--- src/rtl/comparator_iter.sv ---
// Multi-cycle magnitude comparator: walks the operands one chunk per cycle from
// the most significant chunk and stops at the first chunk that differs.
module comparator_iter #(
  parameter int nb_bits    = 32,
  parameter int chunk_bits = 8
) (
  input  logic               clk_i,
  input  logic               rst_ni,
  input  logic               valid_i,
  output logic               ready_o,
  input  logic [nb_bits-1:0] A_i,
  input  logic [nb_bits-1:0] B_i,
  input  logic               signed_i,
  input  logic               abort_i,
  output logic               valid_o,
  input  logic               ready_i,
  output logic               greater_o,
  output logic               equal_o,
  output logic               lesser_o
);

  if (nb_bits < 2 || chunk_bits < 1 || (nb_bits % chunk_bits) != 0) begin : g_param_check
    $error("comparator_iter: nb_bits must be >= 2 and a multiple of chunk_bits");
  end

  localparam int n_chunks = nb_bits / chunk_bits;
  localparam int idx_w    = (n_chunks > 1) ? $clog2(n_chunks) : 1;

  localparam logic [idx_w-1:0]      top_idx  = idx_w'(n_chunks - 1);
  localparam logic [chunk_bits-1:0] msb_mask = chunk_bits'(1) << (chunk_bits - 1);

  typedef enum logic [1:0] {
    IDLE,
    BUSY,
    DONE
  } state_t;

  state_t state;
  state_t state_next;

  logic [nb_bits-1:0]    a_reg;
  logic [nb_bits-1:0]    b_reg;
  logic                  sgn_reg;
  logic [idx_w-1:0]      idx;
  logic [idx_w-1:0]      idx_next;
  logic                  gt;
  logic                  eq;
  logic                  lt;
  logic                  gt_next;
  logic                  eq_next;
  logic                  lt_next;
  logic                  capture;

  logic [chunk_bits-1:0] chunk_a;
  logic [chunk_bits-1:0] chunk_b;
  logic                  chunk_gt;
  logic                  chunk_eq;

  // Flipping the sign bit of the top chunk turns a two's-complement order into
  // an unsigned one, so the same magnitude compare serves both modes.
  always_comb begin
    chunk_a = a_reg[int'(idx) * chunk_bits +: chunk_bits];
    chunk_b = b_reg[int'(idx) * chunk_bits +: chunk_bits];
    if (sgn_reg && (idx == top_idx)) begin
      chunk_a = chunk_a ^ msb_mask;
      chunk_b = chunk_b ^ msb_mask;
    end
    chunk_gt = (chunk_a > chunk_b);
    chunk_eq = (chunk_a == chunk_b);
  end

  always_comb begin
    state_next = state;
    idx_next   = idx;
    gt_next    = gt;
    eq_next    = eq;
    lt_next    = lt;
    capture    = 1'b0;
    case (state)
      IDLE: begin
        if (valid_i) begin
          state_next = BUSY;
          idx_next   = top_idx;
          capture    = 1'b1;
        end
      end
      BUSY: begin
        if (abort_i) begin
          state_next = IDLE;
          gt_next    = 1'b0;
          eq_next    = 1'b0;
          lt_next    = 1'b0;
        end else if (!chunk_eq) begin
          state_next = DONE;
          gt_next    = chunk_gt;
          eq_next    = 1'b0;
          lt_next    = !chunk_gt;
        end else if (idx == '0) begin
          state_next = DONE;
          gt_next    = 1'b0;
          eq_next    = 1'b1;
          lt_next    = 1'b0;
        end else begin
          idx_next = idx - idx_w'(1);
        end
      end
      DONE: begin
        if (abort_i || ready_i) begin
          state_next = IDLE;
          gt_next    = 1'b0;
          eq_next    = 1'b0;
          lt_next    = 1'b0;
        end
      end
      default: begin
        state_next = IDLE;
        gt_next    = 1'b0;
        eq_next    = 1'b0;
        lt_next    = 1'b0;
      end
    endcase
  end

  always_ff @(posedge clk_i or negedge rst_ni) begin
    if (!rst_ni) begin
      state <= IDLE;
    end else begin
      state <= state_next;
    end
  end

  always_ff @(posedge clk_i or negedge rst_ni) begin
    if (!rst_ni) begin
      a_reg   <= '0;
      b_reg   <= '0;
      sgn_reg <= 1'b0;
      idx     <= '0;
      gt      <= 1'b0;
      eq      <= 1'b0;
      lt      <= 1'b0;
    end else begin
      idx <= idx_next;
      gt  <= gt_next;
      eq  <= eq_next;
      lt  <= lt_next;
      if (capture) begin
        a_reg   <= A_i;
        b_reg   <= B_i;
        sgn_reg <= signed_i;
      end
    end
  end

  // Handshake outputs come straight from the state register.
  assign ready_o   = (state == IDLE);
  assign valid_o   = (state == DONE);
  assign greater_o = gt;
  assign equal_o   = eq;
  assign lesser_o  = lt;

endmodule

--- config.mk ---
export PLATFORM = ihp-sg13g2
export DESIGN_NAME = comparator_iter
export DESIGN_NICKNAME = d
export VERILOG_FILES = /design/src/rtl/comparator_iter.sv
export SDC_FILE = /design/constraint.sdc
export NUM_CORES = 1
export LEC_CHECK = 0
export BUFFER_PORTS_ARGS = -buffer_cell sg13g2_buf_2
export CORE_MARGIN = 20
export CORE_UTILIZATION = 30
export DETAILED_ROUTE_END_ITERATION = 10
export PLACE_DENSITY = 0.52
export SETUP_SLACK_MARGIN = 0.15
export SYNTH_ARGS = -nofsm -noshare
export SYNTH_HDL_FRONTEND = slang
export SYNTH_SLANG_ARGS = --single-unit
--- constraint.sdc ---
create_clock -name clk_i -period 4.5 [get_ports clk_i]
set_clock_uncertainty 0.05 [all_clocks]
set_input_delay 0.45 -clock clk_i [delete_from_list [all_inputs] [get_ports clk_i]]
set_output_delay 0.45 -clock clk_i [all_outputs]
set_load 0.02 [all_outputs]
==> impl_metrics.ini, run 1 <==
[status]
status = complete, but fails checks
violations = max-fanout violations

[synthesis]
yosysWarningCount = 1
syn_area_um2 = 6190
synth.cells.most_frequent = dfrbpq_1 (72), mux2_1 (66), nor2b_1 (18)
yosysMostFrequentCell = dfrbpq_1
synth.area.top_cells = dfrbpq_1 (57%), mux2_1 (19%), mux4_1 (9.8%), nor2b_1 (2.6%), o21ai_1 (1.3%)
synthesis.nets = 310
ys_seq_area_share_pct = 56.9
syn-mean-instance-area_um2 = 25.8
synth_cell_types = 26
synthCells = 240
synth.top_cell.area_share_pct = 56.9
netlist.top_cell.by_area = dfrbpq_1
ys.flop_type = dfrbpq_1
ys_ff_latch = 72

[layout]
finalNetCount = 415
final_cells = 351
syn_to_final_growth_pct = 24.1
fillers = 1209
antennaDiodeCount = 0
final_layout_size_suffix_gt1_share_pct = 26.2
final_area_um2 = 7690

[clocking]
cts_setup_buffers = 0
ctsRootBufferMaster = buf_8
clock_sinks = 72
ctsLongestPathBuffers = 2
ctsHoldBuffers = 0
htree_levels = 4
cts_tree = done
clk_latency_ps = 300
cts_inserted_buffers = 17
cts_resized = 0
path_clk_slew_ps = 30

[route]
drtAntennaViolNets = 0
routed_wl_mm = 11.5
wl_metal4_um = 32
drtIter0Drc = 78
routedWlPerCell_um = 32.9
vias = 2154
drc_errors = 0
wl_metal3_mm = 5.61
vias_per_cell = 6.14
dr.pass1.iters = 4
wl_metal2_mm = 5.89

[die]
taps = 0
die_area_um2 = 33700
die_h_um = 184
core_um2 = 20100
dieWidth_um = 184
io_pins = 75
rows = 37
initial_core_util_pct = 30.9

[grt]
grt_remaining_overflow = 0
grt_use_total_pct = 4.82
antenna_found_initial = 0
grt_pass1_wl_mm = 17.5
grt_max_degree = 17
grt_pass1_vias = 2581

[place]
gp_congestion = 0.520
portBuffers = 74
place_area_um2 = 6890
dp_hpwl_mm = 9.17
dp.cells = 326

[critical_path]
start_kind = register
worstPathRequired_ps = 4620
endpoint_kind = register
worstPathMaxFanout = 8
worstPathArrival_ps = 2560
path_class = register to register

[power]
power.total_mw = 2.30
p_leak_nw = 834
p_per_area_nw_per_um2 = 299
irDropWorstVdd_mv = 3.86

[sta]
drv_fanout = 1
tns_ps = 0
finalHoldViolCount = 0
whs_ps = 239
setup_viol = 0
min_period_ps = 2440
max_freq_ghz = 0.409
drv_slew = 0
rsz0062_at_grt = false
worst_pin_slew_ps = 383
relSlewSlack_pct = 84.7
post-route-period-util_pct = 54.3

[worst_hold_path]
hp-class = register to register

[flow_run]
max_cap_violations = 0
[worst max-delay path, cell delays in order, from the launching register on]
cell,delay (ps)
dfrbpq_1,310
buf_1,370
buf_1,260
buf_1,220
mux4_1,310
xor2_1,110
or4_1,200
nor3_2,200
or2_1,130
mux2_1,160
[cell families after synthesis]
group / synth area share, %
multiplexers: 29.2
XOR/XNOR: 1.17
flip-flops: 56.9
AO/OA/AOI/OAI: 2.64
AND/OR/NAND/NOR: 7.50
buffers and inverters: 2.58
[metrics by stage]
| step | worst slack [ps] | utilization (%) |
|---|---|---|
| floorplan | 2900 | - |
| global placement | 2080 | 34.3 |
| detailed placement | 2040 | 34.3 |
| CTS | 2030 | 38.3 |
| global route | 1910 | 38.3 |
| finish | 2060 | 38.3 |
[layout by cell type, fill, tap and decap left out]
| cell | n |
|---|---|
| buf_2 | 74 |
| mux2_1 | 66 |
| nor3_1 | 3 |
| xor2_1 | 3 |
| or2_1 | 2 |
| xnor2_1 | 2 |
| or4_1 | 3 |
| and2_1 | 1 |
| a21oi_1 | 6 |
| nand2b_1 | 6 |
| mux4_1 | 16 |
| a21o_1 | 1 |
| nor2_1 | 8 |
| buf_16 | 16 |
| inv_1 | 9 |
| nand3b_1 | 2 |
| buf_1 | 25 |
| dfrbpq_1 | 72 |
| nor3_2 | 1 |
| a221oi_1 | 1 |
| nand3_1 | 1 |
| nor4_1 | 1 |
| nand2_1 | 4 |
| buf_8 | 1 |
| o21ai_1 | 9 |
| nor2b_1 | 18 |
[power breakdown]
group | total (mW) | switching (mW) | internal [mW]
clock network | 0.754 | 0.217 | 0.536
logic | 0.424 | 0.162 | 0.262
registers | 1.12 | 0.0639 | 1.06
[per-layer routing]
metal / vias up / part of all wire, % / GRT usage [%]
Metal5: - / 0 / 0
Metal4: 0 / 0.28 / 0
Metal3: 8 / 49 / 8.72
Metal2: 980 / 51 / 10.8
Metal1: 1166 / - / -
[path summary, 6_finish.rpt]
check | to | slack, ps | startpoint | cells after the start
min | equal_o$_DFFE_PN0P_ | 240 | equal_o$_DFFE_PN0P_ | 2
min in group asynchronous | b_reg[25]$_DFFE_PN0P_ | 320 | rst_ni | 1
max | idx[0]$_DFFE_PN0P_ | 2060 | idx[0]$_DFFE_PN0P_ | 9
max reg2reg | idx[0]$_DFFE_PN0P_ | 2060 | idx[0]$_DFFE_PN0P_ | 9
max in group asynchronous | b_reg[12]$_DFFE_PN0P_ | 3420 | rst_ni | 4
min reg2reg | equal_o$_DFFE_PN0P_ | 240 | equal_o$_DFFE_PN0P_ | 2
[final cells by class]
cell class	instances	area [um2]	area share (%)
flip-flops and latches	72	3530	45.9
repair buffers	99	853	11.1
multi-input cells	154	2510	32.6
clock inverters	8	43.5	0.567
clock buffers	17	749	9.75
inverters	1	5.44	0.0708
Note: power is estimated with default switching activity, not from simulation.
==> run 2: changes to the inputs <==
ABC_AREA = 1   (was unset)
clock period = 2.5 ns   (was 4.5 ns; I/O delays follow)
==> impl_metrics.ini, run 2 <==
[status]
status = complete, but fails checks
violations = max-fanout violations

[power]
combPwrFrac_pct = 22.1
irDropWorstVdd_mv = 4.72
internal-power_mw = 3.34
clkPwrFrac_pct = 31.0
p_leak_nw = 882
pwr-share-seq_pct = 46.9
p_per_area_nw_per_um2 = 536
swShare_pct = 23.3
switching_power_mw = 1.01

[route]
drtAntennaViolNets = 0
drc_errors = 0
routedWlPerCell_um = 27.1
vias = 2637
drtIter0Drc = 83
dr.pass1.iters = 4
routed_wl_mm = 13.0
vias_per_cell = 5.49

[layout]
finalNetCount = 544
final_layout_size_suffix_gt1_share_pct = 24.6
seqCellArea_um2 = 3530
multi_input_area_um2 = 2770
final_common_cell = nand2_1
antennaDiodeCount = 0
syn_to_final_growth_pct = 20.7
fillers = 1372
most-common-layout-cells = nand2_1 (102), buf_2 (76), dfrbpq_1 (72), mux2_1 (64), buf_1 (34)

[critical_path]
crit_top_cell = nand2_1
worstPathRequired_ps = 2610
critPathMaxStageDelay_ps = 360
path_cells = buf_1, buf_1, nand2_1, nand3_1, nand2_1, nand2_2, nand2_1, nor2_1, nand2_1, nor2b_2, nand4_1, nand2_2, nand2_1, o21ai_1
slowest_stage = dfrbpq_1
cp_top_family = simple AND/OR/NAND/NOR gates
worstPathMaxFanout = 8
path_class = register to register
cp_num_cells = 14
start_kind = register
rr_worst_depth = 14
worstPathArrival_ps = 2000
cp.buffers_inverters = 2
endpoint_kind = register

[grt]
grt_pass1_vias = 3001
grt_use_total_pct = 5.07
grt_pass1_wl_mm = 20.0
grt_max_degree = 17
antenna_found_initial = 0
grt_remaining_overflow = 0

[die]
taps = 0
core_um2 = 21400
die_h_um = 190
die_area_um2 = 36100
rows = 38
initial_core_util_pct = 31.4
io_pins = 75
dieWidth_um = 190

[sta]
setup_viol = 0
drv_slew = 0
relSlewSlack_pct = 88.5
drv_fanout = 1
finalHoldViolCount = 0
max_freq_ghz = 0.528
layout_setup_ws_ps = 605
worst_pin_slew_ps = 288
rsz0062_at_grt = false
tns_ps = 0
post-route-period-util_pct = 75.8
min_period_ps = 1890

[synthesis]
ys_ff_latch = 72
ys.flop_type = dfrbpq_1
ys_seq_area_share_pct = 52.3
yosysMostFrequentCell = nand2_1
syn-mean-instance-area_um2 = 18.6
netlist.top_cell.by_area = dfrbpq_1
synthesis.nets = 432
synth.cells.most_frequent = nand2_1 (102), dfrbpq_1 (72), mux2_1 (64)
syn_area_um2 = 6740
synth.top_cell.area_share_pct = 52.3
yosysWarningCount = 1
synthCells = 362
synth_cell_types = 23
synth.area.top_cells = dfrbpq_1 (52%), mux2_1 (17%), nand2_1 (11%), nand3_1 (3.4%), nand2_2 (2.3%)

[worst_hold_path]
holdPathStages = 2
hp-class = input port to register

[clocking]
ctsLongestPathBuffers = 2
ctsRootBufferMaster = buf_8
cts_tree = done
cts_resized = 0
clk_latency_ps = 300
cts_inserted_buffers = 17
cts_setup_buffers = 0
path_clk_slew_ps = 30
ctsHoldBuffers = 0
clock_sinks = 72
htree_levels = 4

[place]
portBuffers = 74
pre_cts_ws_ps = 610
gp_congestion = 0.530
dp_hpwl_mm = 10.7

[flow_run]
max_cap_violations = 0
## run 2: power by group through the flow
stage	Clock (mW)	Combinational [mW]	Sequential (mW)
3_5_place_dp	0	0.970	2.07
5_1_grt	1.43	1.08	2.08
2_1_floorplan	0	0.840	2.01
4_1_cts	1.37	0.975	2.06
6_report	1.35	0.961	2.04
3_3_place_gp	0	0.961	2.07
## run 2: cells by family after synthesis
kind of cell	after synthesis	synth area share (%)
AND/OR/NAND/NOR	180	21.7
AO/OA/AOI/OAI	15	2.13
multiplexers	64	17.2
flip-flops	72	52.3
buffers and inverters	31	6.57
## run 2: cell type report
cell class,instances,area share [%]
clock buffer,17,9.21
clock inverter,8,0.535
inverter,14,1.34
multi-input combinational,259,34.1
sequential,72,43.4
timing repair buffer,110,11.5
## run 2: final timing paths
kind | from | slack [ps] | endpoint
setup / recovery | idx[0]$_DFFE_PN0P_ | 610 | idx[1]$_DFFE_PN0P_
hold / removal | B_i[29] | 100 | b_reg[29]$_DFFE_PN0P_
setup reg to reg | idx[0]$_DFFE_PN0P_ | 610 | idx[1]$_DFFE_PN0P_
hold reg to reg | greater_o$_DFFE_PN0P_ | 240 | greater_o$_DFFE_PN0P_
max in group asynchronous | rst_ni | 1690 | lesser_o$_DFFE_PN0P_
min in group asynchronous | rst_ni | 160 | a_reg[28]$_DFFE_PN0P_
## run 2: metrics by stage
step | hold WS (ps) | util (%) | instance area, um2 | power, mW | instances
6_report | 96.7 | 37.9 | 8140 | 4.36 | 480
5_1_grt | 68.9 | 37.9 | 8140 | 4.58 | 480
4_1_cts | 71.7 | 37.9 | 8140 | 4.41 | 480
3_5_place_dp | 229 | 34.2 | 7340 | 3.04 | 455
3_3_place_gp | 231 | 34.2 | 7340 | 3.03 | 455
2_1_floorplan | 221 | - | 6740 | 2.85 | 362
## run 2: per-layer routing
layer / GRT usage, % / vias to the layer above / wire length (um)
Metal1: - / 1485 / -
Metal2: 11.5 / 1133 / 6560
Metal3: 9.06 / 19 / 6410
Metal4: 0 / 0 / 45
Metal5: 0 / - / 0
==> run 3: changes to the inputs <==
ABC_AREA = 0   (was 1)
clock period = 1.8 ns   (was 2.5 ns; I/O delays follow)
==> impl_metrics.ini, run 3 (synthesized netlist as in run 1, its figures left out) <==
[grt]
grt_remaining_overflow = 0
grt_max_degree = 17
grt_pass1_vias = 2523
grt_use_total_pct = 4.93
grt_pass1_wl_mm = 17.9
antenna_found_initial = 0

[clocking]
ctsRootBufferMaster = buf_8
clk_latency_ps = 290
cts_inserted_buffers = 17
cts_tree = done
path_clk_slew_ps = 30
clock_sinks = 72
ctsLongestPathBuffers = 2
htree_levels = 4

[route]
drtIter0Drc = 48
routedWlPerCell_um = 31.8
vias_per_cell = 5.93
drc_errors = 0
drtAntennaViolNets = 0
routed_wl_mm = 11.8
vias = 2194
dr.pass1.iters = 4

[place]
portBuffers = 74
pre_cts_ws_ps = 109
gp_congestion = 0.515
dp_hpwl_mm = 9.41

[die]
rows = 37
io_pins = 75
die_h_um = 184
initial_core_util_pct = 30.9
dieWidth_um = 184
taps = 0
die_area_um2 = 33700
core_um2 = 20100

[critical_path]
worstPathArrival_ps = 1780
worst-r2r-setup-slack_ps = 140
path_class = register to register
timing.rr.start = idx[0]$_DFFE_PN0P_
endpoint_kind = register
start_kind = register
regToRegEndpoint = idx[0]$_DFFE_PN0P_
worstPathMaxFanout = 4
worstPathRequired_ps = 1920
rr_worst_depth = 8

[power]
switching_power_mw = 1.12
irDropWorstVdd_mv = 9.63
internal-power_mw = 4.68
p_leak_nw = 825
power.total_mw = 5.80
combPwrFrac_pct = 19.2
clkPwrFrac_pct = 32.5
p_per_area_nw_per_um2 = 735
pwr-share-seq_pct = 48.3
swShare_pct = 19.3

[layout]
antennaDiodeCount = 0
seqCellArea_um2 = 3530
final_common_cell = buf_2
most-common-layout-cells = buf_2 (80), dfrbpq_1 (71), mux2_1 (66), buf_1 (34), nor2b_1 (18)
fillers = 1191
final_layout_size_suffix_gt1_share_pct = 27.8
multi_input_area_um2 = 2510
finalNetCount = 434
syn_to_final_growth_pct = 27.4

[sta]
drv_slew = 0
layout_setup_ws_ps = 140
min_period_ps = 1660
drv_fanout = 1
worst_pin_slew_ps = 264
post-route-period-util_pct = 92.2
relSlewSlack_pct = 89.5
rsz0062_at_grt = true
setup_viol = 0
finalHoldViolCount = 0
tns_ps = 0
max_freq_ghz = 0.602

[worst_hold_path]
hp-class = input port to register
hp-start = A_i[4]
holdPathStages = 2
min_to = a_reg[4]$_DFFE_PN0P_

[status]
violations = max-fanout violations
status = complete, but fails checks

[flow_run]
max_cap_violations = 0
[run 3: metal layers]
layer	GRT usage, %	wire length, um
Metal2	11.1	6080
Metal3	8.84	5650
Metal4	0	32
Metal5	0	0
[run 3: cell type report]
class / instances / area share [%]
Inverter: 1 / 0.0690
Multi-Input combinational cell: 154 / 31.8
Clock inverter: 8 / 0.552
Timing Repair Buffer: 118 / 13.4
Sequential cell: 72 / 44.7
Clock buffer: 17 / 9.49
[run 3: stage by stage]
step | hold WS [ps] | cell area, um2 | instances | utilization (%)
4_1_cts | 8.49 | 7870 | 367 | 39.2
3_5_place_dp | 233 | 7060 | 340 | 35.2
2_1_floorplan | 227 | 6190 | 240 | -
5_1_grt | 0.416 | 7890 | 370 | 39.3
3_3_place_gp | 237 | 7060 | 340 | 35.2
6_report | 27.7 | 7890 | 370 | 39.3
[run 3: worst max-delay path by stage]
stage                             from            endpoint  slack (ps)  cells past startpoint
CTS                 idx[0]$_DFFE_PN0P_  idx[0]$_DFFE_PN0P_         160                      8
finish              idx[0]$_DFFE_PN0P_  idx[0]$_DFFE_PN0P_         140                      8
floorplan           idx[0]$_DFFE_PN0P_  idx[0]$_DFFE_PN0P_         200                      9
detailed placement  idx[0]$_DFFE_PN0P_  idx[0]$_DFFE_PN0P_         110                      8
global placement    idx[0]$_DFFE_PN0P_  idx[0]$_DFFE_PN0P_         140                      8
global route        idx[0]$_DFFE_PN0P_  idx[0]$_DFFE_PN0P_          50                      8
[run 3: power groups by stage]
stage	Sequential, mW	Clock (mW)	Combinational, mW
2_1_floorplan	2.75	0	0.881
3_3_place_gp	2.83	0	1.09
3_5_place_dp	2.82	0	1.10
4_1_cts	2.81	1.92	1.12
5_1_grt	2.84	1.99	1.21
6_report	2.80	1.89	1.11
[run 3: timing repair]
action / CTS / global route
hold buffers: 0 / 0
setup buffers: 2 / 3
gates resized for setup: 0 / 1
pin swaps: 3 / 6
setup endpoints to repair: 3 / 6
[run 3: critical path, cell delays in order (launching register included)]
cell      delay [ps]
dfrbpq_2         200
buf_2            140
mux4_1           280
nor2b_1           90
or2_1            100
or4_1            220
nor3_2           160
or2_1            130
mux2_1           160
